[config.mk]
export PLATFORM = asap7
export DESIGN_NAME = fatori_mon_err_aggregator
export DESIGN_NICKNAME = d
export VERILOG_FILES = /design/src/rtl/fatori_mon_err_aggregator.sv
export SDC_FILE = /design/constraint.sdc
export NUM_CORES = 1
export LEC_CHECK = 0
export ABC_AREA = 1
export BUFFER_PORTS_ARGS = -buffer_cell BUFx3_ASAP7_75t_R
export CORE_MARGIN = 2.5
export CORE_UTILIZATION = 50
export CORNER = BC
export DETAILED_ROUTE_END_ITERATION = 8
export PLACE_DENSITY = 0.77
export SLEW_MARGIN = 15
export SYNTH_ARGS = -nofsm -noshare
export SYNTH_HDL_FRONTEND = slang
export SYNTH_SLANG_ARGS = --single-unit
[constraint.sdc]
# times in ps, capacitances in fF
create_clock -name clk_i -period 1539 [get_ports clk_i]
set_clock_uncertainty 15 [all_clocks]
set_input_delay 0 -clock clk_i [delete_from_list [all_inputs] [get_ports clk_i]]
set_output_delay 0 -clock clk_i [all_outputs]
set_load 0.5 [all_outputs]
[src/rtl/fatori_mon_err_aggregator.sv]
// Error aggregator for hardened M-of-N wrappers: edge-counted min/maj/scrub events, stickies, health FSM, clear handshake. Optional FATORI_MON_AGG_TIMESTAMP_EN stamps the first majority error.
// Latency: an input rising in cycle t is reflected in counters, stickies and state in cycle t+2; readback is combinational.
// Backpressure: none on error inputs; clr_req_i is held until clr_ack_o pulses, then must drop before the next request is accepted.
module fatori_mon_err_aggregator #(
  parameter int NSRC      = 4,
  parameter int CNT_W     = 16,
  parameter int MIN_LIMIT = 8,
  localparam int SEL_W    = (NSRC > 1) ? $clog2(NSRC) : 1
) (
  input  logic             clk_i,
  input  logic             rst_i,
  input  logic [NSRC-1:0]  min_err_i,
  input  logic [NSRC-1:0]  maj_err_i,
  input  logic [NSRC-1:0]  scrub_i,
  input  logic             clr_req_i,
  output logic             clr_ack_o,
  input  logic [SEL_W-1:0] rd_sel_i,
  output logic [CNT_W-1:0] rd_min_cnt_o,
  output logic [CNT_W-1:0] rd_maj_cnt_o,
  output logic [CNT_W-1:0] rd_scrub_cnt_o,
  output logic [NSRC-1:0]  min_sticky_o,
  output logic [NSRC-1:0]  maj_sticky_o,
  output logic [1:0]       state_o,
  output logic             alert_o,
  output logic             fatal_o,
  output logic             first_valid_o,
  output logic [SEL_W-1:0] first_src_o,
  output logic [31:0]      first_ts_o
);

  typedef enum logic [1:0] {ST_OK = 2'd0, ST_DEG = 2'd1, ST_FATAL = 2'd2} st_t;
  typedef enum logic [1:0] {HS_IDLE = 2'd0, HS_ACK = 2'd1, HS_WAIT = 2'd2} hs_t;

  st_t st_q, st_d;
  hs_t hs_q, hs_d;

  logic [NSRC-1:0] min_q, min_qq, maj_q, maj_qq, scr_q, scr_qq;
  logic [NSRC-1:0] min_ev, maj_ev, scr_ev;
  logic [CNT_W-1:0] min_cnt [NSRC];
  logic [CNT_W-1:0] maj_cnt [NSRC];
  logic [CNT_W-1:0] scr_cnt [NSRC];
  logic [NSRC-1:0] min_sticky_q, maj_sticky_q;
  logic [31:0] tot_q, tot_base, tot_d, min_pop;
  logic [32:0] tot_sum;
  logic do_clr, limit_hit, capture, fv_base;
  logic first_valid_q;
  logic [SEL_W-1:0] first_src_q, first_src_d;

  assign min_ev = min_q & ~min_qq;
  assign maj_ev = maj_q & ~maj_qq;
  assign scr_ev = scr_q & ~scr_qq;
  assign do_clr = (hs_q == HS_IDLE) && clr_req_i;

  // Clear is applied before the coincident event, so a counter can restart at 1.
  function automatic logic [CNT_W-1:0] cnt_next(input logic [CNT_W-1:0] c,
                                                input logic ev, input logic clr);
    logic [CNT_W-1:0] b;
    b = clr ? '0 : c;
    if (ev && (b != {CNT_W{1'b1}})) b = b + CNT_W'(1);
    return b;
  endfunction

  always_ff @(posedge clk_i or posedge rst_i) begin
    if (rst_i) begin
      min_q <= '0; min_qq <= '0;
      maj_q <= '0; maj_qq <= '0;
      scr_q <= '0; scr_qq <= '0;
      for (int i = 0; i < NSRC; i++) begin
        min_cnt[i] <= '0;
        maj_cnt[i] <= '0;
        scr_cnt[i] <= '0;
      end
      min_sticky_q  <= '0;
      maj_sticky_q  <= '0;
      tot_q         <= '0;
      st_q          <= ST_OK;
      hs_q          <= HS_IDLE;
      first_valid_q <= 1'b0;
      first_src_q   <= '0;
    end else begin
      min_q <= min_err_i; min_qq <= min_q;
      maj_q <= maj_err_i; maj_qq <= maj_q;
      scr_q <= scrub_i;   scr_qq <= scr_q;
      for (int i = 0; i < NSRC; i++) begin
        min_cnt[i] <= cnt_next(min_cnt[i], min_ev[i], do_clr);
        maj_cnt[i] <= cnt_next(maj_cnt[i], maj_ev[i], do_clr);
        scr_cnt[i] <= cnt_next(scr_cnt[i], scr_ev[i], do_clr);
      end
      min_sticky_q  <= (do_clr ? '0 : min_sticky_q) | min_ev;
      maj_sticky_q  <= (do_clr ? '0 : maj_sticky_q) | maj_ev;
      tot_q         <= tot_d;
      st_q          <= st_d;
      hs_q          <= hs_d;
      first_valid_q <= fv_base | capture;
      first_src_q   <= first_src_d;
    end
  end

  always_comb begin
    min_pop = '0;
    for (int i = 0; i < NSRC; i++) min_pop = min_pop + 32'(min_ev[i]);
    tot_base  = do_clr ? '0 : tot_q;
    tot_sum   = {1'b0, tot_base} + {1'b0, min_pop};
    tot_d     = tot_sum[32] ? 32'hFFFF_FFFF : tot_sum[31:0];
    limit_hit = (MIN_LIMIT != 0) && (tot_d >= 32'(MIN_LIMIT));
  end

  always_comb begin
    st_d = st_q;
    if (do_clr && (st_q == ST_DEG)) st_d = ST_OK;
    if (st_d != ST_FATAL) begin
      if ((|maj_ev) || limit_hit) st_d = ST_FATAL;
      else if ((st_d == ST_OK) && ((|min_ev) || (|scr_ev))) st_d = ST_DEG;
    end
  end

  always_comb begin
    hs_d = hs_q;
    case (hs_q)
      HS_IDLE: if (clr_req_i) hs_d = HS_ACK;
      HS_ACK:  hs_d = HS_WAIT;
      HS_WAIT: if (!clr_req_i) hs_d = HS_IDLE;
      default: hs_d = HS_IDLE;
    endcase
  end

  // Descending scan so the lowest firing source index is the one kept.
  always_comb begin
    fv_base     = do_clr ? 1'b0 : first_valid_q;
    capture     = !fv_base && (|maj_ev);
    first_src_d = do_clr ? '0 : first_src_q;
    if (capture) begin
      for (int i = NSRC - 1; i >= 0; i--) begin
        if (maj_ev[i]) first_src_d = SEL_W'(i);
      end
    end
  end

`ifdef FATORI_MON_AGG_TIMESTAMP_EN
  logic [31:0] ts_q, first_ts_q;
  always_ff @(posedge clk_i or posedge rst_i) begin
    if (rst_i) begin
      ts_q       <= '0;
      first_ts_q <= '0;
    end else begin
      ts_q <= ts_q + 32'd1;
      if (capture)     first_ts_q <= ts_q;
      else if (do_clr) first_ts_q <= '0;
    end
  end
  assign first_ts_o = first_ts_q;
`else
  assign first_ts_o = '0;
`endif

  always_comb begin
    rd_min_cnt_o   = '0;
    rd_maj_cnt_o   = '0;
    rd_scrub_cnt_o = '0;
    if (int'(rd_sel_i) < NSRC) begin
      rd_min_cnt_o   = min_cnt[rd_sel_i];
      rd_maj_cnt_o   = maj_cnt[rd_sel_i];
      rd_scrub_cnt_o = scr_cnt[rd_sel_i];
    end
  end

  assign clr_ack_o     = (hs_q == HS_ACK);
  assign min_sticky_o  = min_sticky_q;
  assign maj_sticky_o  = maj_sticky_q;
  assign state_o       = st_q;
  assign alert_o       = (st_q == ST_DEG) || (st_q == ST_FATAL);
  assign fatal_o       = (st_q == ST_FATAL);
  assign first_valid_o = first_valid_q;
  assign first_src_o   = first_src_q;

endmodule

==> results of run 1 <==
[cell type report]
type | instances | area [µm²]
clock buffer | 25 | 6.284
inverter | 312 | 13.76
tie | 295 | 12.90
sequential | 263 | 99.70
timing repair buffer | 197 | 16.66
clock inverter | 3 | 0.5249
fill | 2583 | 215.9
multi-input combinational | 1308 | 136.5
tap | 166 | 4.841
[cells by family after synthesis]
group | after synthesis | share of synthesized area, %
buffers and inverters | 411 | 8.427
other | 2 | 0.03391
adder cells (fa/ha/maj) | 3 | 0.2374
AO/OA/AOI/OAI | 371 | 14.32
AND/OR/NAND/NOR | 798 | 29.88
XOR/XNOR | 136 | 8.455
flip-flops | 263 | 38.65
[cell usage in the layout (no fill, tap or decap), types with 2 or more instances in the layout]
master / synthesis / routed
AND2x2: 59 / 59
AND3x1: 68 / 68
AND4x1: 24 / 24
AND5x1: 6 / 6
AO21x1: 236 / 236
AO22x1: 2 / 2
AO32x1: 9 / 9
AOI211x1: 2 / 2
AOI21x1: 40 / 40
AOI22x1: 11 / 11
BUFx12: 0 / 5
BUFx16f: 0 / 16
BUFx2: 86 / 110
BUFx3: 4 / 82
BUFx6f: 7 / 4
BUFx8: 0 / 5
DFFASRHQNx1: 263 / 263
FAx1: 3 / 3
INVx1: 309 / 307
INVx2: 2 / 3
INVx4: 1 / 3
NAND2x1: 246 / 246
NAND2x2: 6 / 6
NAND3x1: 47 / 47
NAND3x2: 2 / 2
NOR2x1: 293 / 293
NOR2x2: 4 / 4
NOR3x1: 26 / 26
OA21x2: 20 / 20
OA22x2: 3 / 3
OAI21x1: 41 / 41
OAI22x1: 6 / 6
OR2x2: 3 / 3
OR4x1: 10 / 10
OR5x1: 2 / 2
TIEHIx1: 1 / 263
TIELOx1: 1 / 32
XNOR2x2: 38 / 38
XOR2x2: 98 / 98
[routing by layer]
layer / vias to the layer above / global-route usage, % / wire [µm]
M7: - / 0 / 0
M6: 0 / 0 / 0
M5: 0 / 1.221 / 125
M4: 115 / 1.601 / 514
M3: 977 / 17.86 / 2771
M2: 9854 / 19.04 / 1928
M1: 6713 / - / -
[power by group]
part | switching (mW) | leakage [nW] | internal (mW)
sequential | 0.0199 | 27.2 | 0.195
clock | 0.0940 | 6.39 | 0.115
combinational | 0.118 | 107 | 0.0722
total | 0.232 | 140 | 0.382
[worst max-delay path, cell delays in order (launching register included)]
cell         delay [ps]
DFFASRHQNx1          67
NAND2x2              53
NOR2x2               98
BUFx6f               58
NOR2x1               43
NAND2x1              14
INVx1                10
NAND2x1               8
OAI21x1              14
NOR3x1               20
NAND3x1              32
NOR3x1               25
NAND3x1              25
XNOR2x2              25
[flip-flops by register name (all words and copies together), names as in the netlist]
register,count
maj_cnt,64
maj_qq,4
tot_q,32
maj_q,4
min_q,4
min_qq,4
first_valid_o,1
scr_qq,4
min_cnt,64
scr_q,4
maj_sticky_o,4
scr_cnt,64
state_o,2
min_sticky_o,4
first_src_o,2
hs_q,2
[timing repair]
item | in CTS | in global routing
hold endpoints to repair | 101 | 13
hold buffers | 106 | 1
setup buffers | 0 | 0
[worst paths after layout]
path | start | to | cells after the start
max in group asynchronous | rst_i | min_cnt[48] | 9
worst min-delay path | rst_i | tot_q[15] | 8
worst min register to register | min_q[0] | min_qq[0] | 1
min in group clk_i | clr_req_i | min_sticky_o[0] | 6
worst max-delay path | hs_q[1] | maj_cnt[29] | 13
worst max register to register | hs_q[1] | maj_cnt[29] | 13
[through the flow]
stage / setup slack, ps / util [%]
detailed placement: 981.0 / 54.32
global route: 921.6 / 57.42
finish: 939.9 / 57.42
CTS: 976.4 / 57.18
global placement: 990.0 / 54.32
floorplan: 1023 / -
==> flow_metrics.env, run 1 <==
export IMPL_fp_row_count=83
export IMPL_clock_latency_ps=67
export IMPL_rrSetupSlack_ps=940
export IMPL_cp_data_required_time_ps=1577
export IMPL_io_buffers=80
export IMPL_cp_data_arrival_time_ps=637
export IMPL_postCtsResizedCells=0
export IMPL_async_flop_share_pct=100.0
export IMPL_grt_start_max_net_pins=111
export IMPL_critical_path_peak_fanout=76
export IMPL_fraction_of_layout_instances_using_a_drive_strength_above_1_pct=19.39
export IMPL_via_count_of_the_first_global_routing_pass=16360
export IMPL_final_hold_viol_count=0
export IMPL_synth_most_common_cell="INVx1"
export IMPL_wirelength_mm=5.339
export IMPL_yosys_area_top_type_share_pct=38.65
export IMPL_total_power_of_the_final_layout_uw=613.9
export IMPL_relative_slew_margins_pct=7.489
export IMPL_worstHoldPathType="in2async"
export IMPL_grt_first_pass_wirelength_mm=8.451
export IMPL_synth_seq_cells=263
export IMPL_layoutNonFillerInstCount=2569
export IMPL_synth_avg_cell_area_um2=0.1300
export IMPL_synth_cell_type_count=41
export IMPL_path_clk_slew_ps=22
export IMPL_cts_max_level=1
export IMPL_grt_overflow=0
export IMPL_antenna_violating_nets_remaining=0
export IMPL_vias_after_detailed_routing=17660
export IMPL_leakagePower_nw=140.4
export IMPL_grt_setup_unrepaired="no"
export IMPL_holdWs_ps=0.4979
export IMPL_finalNetCount=2413
export IMPL_setup_worst_path_class="reg2reg"
export IMPL_die_area_um2=768.1
export IMPL_cts_tree="done"
export IMPL_root_buffer="BUFx8"
export IMPL_drv_cap=0
export IMPL_core_region_area_um2=507.0
export IMPL_dp_hpwl_mm=3.949
export IMPL_synthesis_area_um2=258.0
export IMPL_slew_violations=0
export IMPL_floorplan_die_height_um=27.71
export IMPL_tritoncts_num_buffers=16
export IMPL_min_period_ps=599.1
export IMPL_clock_tree_buffer_depth=3
export IMPL_crit_path_end_kind="flip-flop"
export IMPL_setup_violations_final=0
export IMPL_io_pins=113
export IMPL_ir_drop_mv=0.9519
export IMPL_synth_warning_count=1
export IMPL_detail_route_drc_violations=0
export IMPL_synth_top_area_cell="DFFASRHQNx1"
export IMPL_status="complete, no violations"
export IMPL_final_design_area_no_fill_um2=291.1
export IMPL_starting_density_of_the_core_pct=50.88
export IMPL_share_of_synthesized_area_occupied_by_flip_flops_and_latches_pct=38.65
export IMPL_drt_first_pass_iters=4
export IMPL_clock_sink_count=263
export IMPL_antenna_diode_count=0
export IMPL_ys_flop_type="DFFASRHQNx1"
export IMPL_max_freq_mhz=1669
export IMPL_die_w_um=27.71
export IMPL_post_synth_main_area_contributors="DFFASRHQNx1 (39%), NOR2x1 (9.9%), NAND2x1 (8.3%), AO21x1 (8.0%), XOR2x2 (6.1%)"
export IMPL_timing_worst_slew_pin_value_ps=296.0
export IMPL_avgViaCountPerCell=6.874
export IMPL_pwr_density_cell_mw_per_mm2=2109
export IMPL_post_route_clock_period_utilization_pct=38.93
export IMPL_flow_area_growth_from_synthesis_pct=12.85
export IMPL_post_synth_inst_count=1984
export IMPL_drt_first_iter_violations=367
export IMPL_avgRoutedWirePerCell_um=2.078
export IMPL_place_area_um2=275.4
export IMPL_totalNegativeSetupSlack_ps=0
export IMPL_finalWeightedCongestion=0.5784
export IMPL_dpl_cell_count=2430
export IMPL_crit_path_start_kind="flip-flop"
export IMPL_track_usage_pct=8.240
export IMPL_synthTopCellsByCount="INVx1 (309), NOR2x1 (293), DFFASRHQNx1 (263), NAND2x1 (246), AO21x1 (236)"
(Power assumes the default switching activity.)
==> inputs of run 2 (changes only) <==
clock period = 560 ps   (was 1539 ps; I/O delays follow)
==> flow_metrics.env, run 2 (synthesis gave the netlist of run 1 again) <==
export IMPL_status="complete, no violations"
export IMPL_finalNetCount=2420
export IMPL_grt_setup_unrepaired="no"
export IMPL_dp_hpwl_mm=4.102
export IMPL_cp_data_required_time_ps=595
export IMPL_comb_power_share_pct=31.3
export IMPL_worstSetupPathDepth=17
export IMPL_tritoncts_num_buffers=16
export IMPL_reg_largest_list="maj_cnt (64), min_cnt (64), scr_cnt (64)"
export IMPL_io_buffers=80
export IMPL_critPathMaxStageDelay_ps=57
export IMPL_fraction_of_layout_instances_using_a_drive_strength_above_1_pct=19.63
export IMPL_final_hold_viol_count=0
export IMPL_mostFrequentLayoutCells="INVx1 (307), NOR2x1 (293), DFFASRHQNx1 (263), TIEHIx1 (263), NAND2x1 (246)"
export IMPL_critical_path_peak_fanout=19
export IMPL_grt_overflow=0
export IMPL_fillCellCount=2600
export IMPL_place_ws_ps=95.54
export IMPL_postCtsResizedCells=0
export IMPL_min_period_ps=474.5
export IMPL_post_cts_setup_buffer_count=0
export IMPL_total_power_of_the_final_layout_mw=1.698
export IMPL_avgRoutedWirePerCell_um=2.113
export IMPL_timing_worst_slew_pin_value_ps=295.1
export IMPL_cp_data_arrival_time_ps=510
export IMPL_ff2ff_path_depth=17
export IMPL_setup_violations_final=0
export IMPL_critical_path_slowest_cell="FAx1"
export IMPL_drt_first_iter_violations=417
export IMPL_worstHoldPathType="in2async"
export IMPL_track_usage_pct=8.333
export IMPL_clock_sink_count=263
export IMPL_antenna_diode_count=0
export IMPL_intPower_mw=1.064
export IMPL_via_count_of_the_first_global_routing_pass=16280
export IMPL_drv_cap=0
export IMPL_timing_rr_start="min_q[0]"
export IMPL_wirelength_mm=5.444
export IMPL_avgViaCountPerCell=6.996
export IMPL_post_route_clock_period_utilization_pct=84.73
export IMPL_vias_after_detailed_routing=18020
export IMPL_max_freq_mhz=2107
export IMPL_grt_first_pass_wirelength_mm=8.515
export IMPL_critPathLaunch="min_q[0]"
export IMPL_starting_density_of_the_core_pct=50.88
export IMPL_die_area_um2=768.1
export IMPL_grt_start_max_net_pins=89
export IMPL_cts_tree="done"
export IMPL_p_sw_share_pct=37.31
export IMPL_holdWs_ps=4.962
export IMPL_dpl_cell_count=2441
export IMPL_worst_setup_path_endpoint="state_o[0]"
export IMPL_crit_path_end_kind="flip-flop"
export IMPL_clock_latency_ps=68
export IMPL_rrSetupSlack_ps=85
export IMPL_fp_row_count=83
export IMPL_path_clk_slew_ps=15
export IMPL_p_switching_uw=633.4
export IMPL_root_buffer="BUFx8"
export IMPL_cp_buffers_inverters=4
export IMPL_final_critical_path_setup_slack_ps=85.49
export IMPL_rr_endpoint="state_o[0]"
export IMPL_sequentialPowerShare_pct=34.9
export IMPL_ir_drop_mv=2.825
export IMPL_relative_slew_margins_pct=7.771
export IMPL_io_pins=113
export IMPL_floorplan_die_height_um=27.71
export IMPL_leakagePower_nw=140.7
export IMPL_finalWeightedCongestion=0.5969
export IMPL_layoutNonFillerInstCount=2576
export IMPL_most_frequent_standard_cell_in_the_layout_excluding_fill_and_tap_cells="INVx1"
export IMPL_core_region_area_um2=507.0
export IMPL_cts_max_level=1
export IMPL_drt_first_pass_iters=4
export IMPL_totalNegativeSetupSlack_ps=0
export IMPL_slew_violations=0
export IMPL_clock_tree_buffer_depth=3
export IMPL_setup_worst_path_class="reg2reg"
export IMPL_pwr_density_cell_mw_per_mm2=5827
export IMPL_die_w_um=27.71
export IMPL_flow_area_growth_from_synthesis_pct=12.93
export IMPL_clk_pwr_share_pct=33.8
export IMPL_detail_route_drc_violations=0
export IMPL_critical_path_cell_chain="INVx1, AND2x2, FAx1, FAx1, INVx1, FAx1, NAND3x1, NOR2x1, NAND2x2, NOR2x2, NAND2x2, INVx4, AOI21x1, INVx1, NOR2x1, NAND3x1, NOR3x1"
export IMPL_antenna_violating_nets_remaining=0
export IMPL_crit_path_start_kind="flip-flop"
export IMPL_cpLargestDelayFamily="simple AND/OR/NAND/NOR gates"
run 2: cell count changes in the layout (fill, tap and decap cells not counted):
cell / previous run / this run
BUFx6f: 4 / 5
BUFx3: 82 / 90
INVx4: 3 / 2
BUFx12: 5 / 3
BUFx8: 5 / 6
BUFx2: 110 / 111
CKINVDCx6p67: 1 / 0
run 2: power groups by stage:
stage / registers, mW / logic, mW / clock network (mW)
after floorplan: 0.595 / 0.443 / 0
after global placement: 0.601 / 0.506 / 0
after detailed placement: 0.602 / 0.512 / 0
after CTS: 0.591 / 0.531 / 0.579
after global routing: 0.595 / 0.557 / 0.598
final: 0.592 / 0.532 / 0.574
run 2: worst min-delay path by stage:
stage                       startpoint     endpoint  slack, ps
final                            rst_i  maj_cnt[21]          5
after global routing             rst_i   min_cnt[0]          3
after CTS                        rst_i   min_cnt[0]          2
after detailed placement  maj_err_i[1]     maj_q[1]        -15
after global placement    maj_err_i[1]     maj_q[1]        -15
after floorplan           maj_err_i[0]     maj_q[0]        -25
run 2: per-stage QoR:
step           cell area [µm²]  util (%)
3_3_place_gp             276.3     54.48
2_1_floorplan            270.8         -
5_1_grt                  291.3     57.45
6_report                 291.3     57.45
4_1_cts                  291.3     57.45
3_5_place_dp             276.9     54.61
run 2: worst min-delay path, delay by kind of cell:
family,cells,cell delay (ps)
buf+inv,8,104
run 2: what timing repair did:
| action | CTS | global route |
|---|---|---|
| hold buffers | 107 | 0 |
| hold endpoints to repair | 313 | 0 |
| setup endpoints to repair | 0 | 0 |
run 2: layout make-up:
type                            instances  area [µm²]  share of cell area, %
Tie cell                              295       12.90                  4.429
Multi-Input combinational cell       1308       136.5                  46.84
Tap cell                              166       4.841                  1.662
Timing Repair Buffer                  204       17.04                  5.851
Inverter                              312       13.76                  4.724
Sequential cell                       263       99.70                  34.22
Clock inverter                          1     0.08748                0.03003
Clock buffer                           27       6.532                  2.242
run 2: metal layers:
layer / global-route usage, % / vias to the layer above / routed length, µm
M4: 1.436 / 116 / 539
M6: 0 / 0 / 0
M2: 19.80 / 10020 / 1984
M3: 17.62 / 1156 / 2773
M5: 1.423 / 0 / 147
M7: 0 / - / 0
M1: - / 6727 / -
==> inputs of run 3 (changes only) <==
clock period = 440 ps   (was 560 ps; I/O delays follow)
==> flow_metrics.env, run 3 (synthesis gave the netlist of run 1 again) <==
export IMPL_critical_path_cell_chain="INVx1, AND2x2, FAx1, FAx1, INVx1, FAx1, INVx1, NOR2x1, NAND2x1, NOR2x1, NAND2x1, XNOR2x2, NAND3x1, NOR2x1, NAND2x1, NOR3x1, NAND3x1"
export IMPL_die_w_um=27.71
export IMPL_floorplan_die_height_um=27.71
export IMPL_total_m4_wirelength_after_detailed_routing_um=557
export IMPL_postCtsResizedCells=0
export IMPL_finalWeightedCongestion=0.5793
export IMPL_cts_max_level=1
export IMPL_cts_tree="done"
export IMPL_relative_slew_margins_pct=33.78
export IMPL_dp_hpwl_mm=4.125
export IMPL_grt_overflow=0
export IMPL_total_power_of_the_final_layout_mw=2.179
export IMPL_timing_worst_slew_pin_value_ps=211.9
export IMPL_route_layer_m2_wl_mm=1.963
export IMPL_starting_density_of_the_core_pct=50.88
export IMPL_pwr_density_cell_mw_per_mm2=7441
export IMPL_globalRoutem3Util_pct=18.12
export IMPL_crit_path_end_kind="flip-flop"
export IMPL_max_freq_mhz=2355
export IMPL_finalNetCount=2440
export IMPL_critical_path_peak_fanout=5
export IMPL_totalNegativeSetupSlack_ps=0
export IMPL_post_route_clock_period_utilization_pct=96.49
export IMPL_final_hold_viol_count=2
export IMPL_fp_row_count=83
export IMPL_via_count_of_the_first_global_routing_pass=16400
export IMPL_antenna_diode_count=0
export IMPL_m4_usage_pct=1.350
export IMPL_core_region_area_um2=507.0
export IMPL_antenna_violating_nets_remaining=0
export IMPL_reg_largest_list="maj_cnt (64), min_cnt (64), scr_cnt (64)"
export IMPL_clock_tree_buffer_depth=3
export IMPL_avgRoutedWirePerCell_um=2.099
export IMPL_drv_cap=0
export IMPL_mostFrequentLayoutCells="INVx1 (307), NOR2x1 (293), DFFASRHQNx1 (263), TIEHIx1 (263), NAND2x1 (246)"
export IMPL_setup_worst_path_class="reg2reg"
export IMPL_critPathMaxStageDelay_ps=53
export IMPL_fraction_of_layout_instances_using_a_drive_strength_above_1_pct=20.26
export IMPL_drt_first_pass_iters=6
export IMPL_setup_violations_final=0
export IMPL_io_pins=113
export IMPL_root_buffer="BUFx8"
export IMPL_avgViaCountPerCell=6.889
export IMPL_critical_path_slowest_cell="FAx1"
export IMPL_status="complete, but fails checks"
export IMPL_m3RoutedLength_mm=2.816
export IMPL_wirelength_mm=5.447
export IMPL_grt_first_pass_wirelength_mm=8.510
export IMPL_io_buffers=80
export IMPL_path_clk_slew_ps=13
export IMPL_drt_first_iter_violations=301
export IMPL_failing_checks="negative hold slack"
export IMPL_grt_start_max_net_pins=97
export IMPL_layoutNonFillerInstCount=2595
export IMPL_flow_area_growth_from_synthesis_pct=13.54
export IMPL_track_usage_pct=8.348
export IMPL_cp_data_required_time_ps=477
export IMPL_crit_path_start_kind="flip-flop"
export IMPL_die_area_um2=768.1
export IMPL_holdWs_ps=-3.763
export IMPL_grt_busiest_layer="M2"
export IMPL_tritoncts_num_buffers=16
export IMPL_slew_violations=0
export IMPL_detail_route_drc_violations=0
export IMPL_cp_data_arrival_time_ps=461
export IMPL_dpl_cell_count=2454
export IMPL_leakagePower_nw=142.7
export IMPL_globalRoutem2Util_pct=19.55
export IMPL_most_frequent_standard_cell_in_the_layout_excluding_fill_and_tap_cells="INVx1"
export IMPL_min_period_ps=424.6
export IMPL_ir_drop_mv=3.623
export IMPL_grt_setup_unrepaired="no"
export IMPL_clock_latency_ps=67
export IMPL_worstHoldPathType="in2async"
export IMPL_clock_sink_count=263
export IMPL_vias_after_detailed_routing=17880
==> run 3: worst paths after layout <==
path | slack (ps) | cells past startpoint | endpoint | start
worst max-delay path | 15 | 17 | state_o[1] | min_q[3]
worst min-delay path | -4 | 8 | maj_cnt[26] | rst_i
worst max register to register | 15 | 17 | state_o[1] | min_q[3]
worst min register to register | 15 | 1 | min_qq[1] | min_q[1]
max in group asynchronous | 267 | 9 | min_cnt[53] | rst_i
min in group clk_i | 6 | 8 | maj_cnt[3] | clr_req_i
==> run 3: layout make-up <==
| class | count | area (µm²) |
|---|---|---|
| well taps | 166 | 4.841 |
| fillers | 2624 | 214.2 |
| tie cells | 295 | 12.90 |
| inverters | 312 | 13.79 |
| repair buffers | 224 | 18.60 |
| clock inverters | 1 | 0.08748 |
| clock buffers | 26 | 6.517 |
| flip-flops and latches | 263 | 99.70 |
| multi-input cells | 1308 | 136.5 |
==> run 3: repair_timing <==
action	in CTS	in global routing
setup buffers	2	4
pin swaps	1	3
endpoints found under the hold margin	263	0
hold buffers	108	0
setup endpoints to repair	2	2
==> run 3: per-stage QoR <==
| step | util, % | area (µm²) | worst slack, ps | hold WS [ps] |
|---|---|---|---|---|
| 3_3_place_gp | 54.78 | 277.8 | -2.245 | -14.72 |
| 2_1_floorplan | - | 270.8 | 37.75 | -24.97 |
| 6_report | 57.77 | 292.9 | 15.43 | -3.763 |
| 3_5_place_dp | 54.78 | 277.8 | -15.62 | -14.68 |
| 4_1_cts | 57.70 | 292.5 | 8.146 | 1.830 |
| 5_1_grt | 57.77 | 292.9 | 0.6521 | 1.524 |
==> run 3: power breakdown <==
group,switching (mW),total [mW],internal [mW]
clock network,0.320,0.732,0.412
logic,0.423,0.697,0.274
registers,0.0673,0.751,0.683
total,0.810,2.18,1.37
==> run 3: critical path, delay by kind of cell (launching register included) <==
family	cells	cell delay [ps]
XOR/XNOR	1	31
adder cells (fa/ha/maj)	3	104
flip-flops	1	40
buffers and inverters	3	50
AND/OR/NAND/NOR	10	167
==> run 3: layer usage <==
| metal | vias up | share of wire [%] |
|---|---|---|
| M1 | 6766 | - |
| M2 | 9935 | 36 |
| M3 | 1055 | 52 |
| M4 | 121 | 10 |
| M5 | 0 | 2.0 |
| M6 | 0 | 0 |
| M7 | - | 0 |
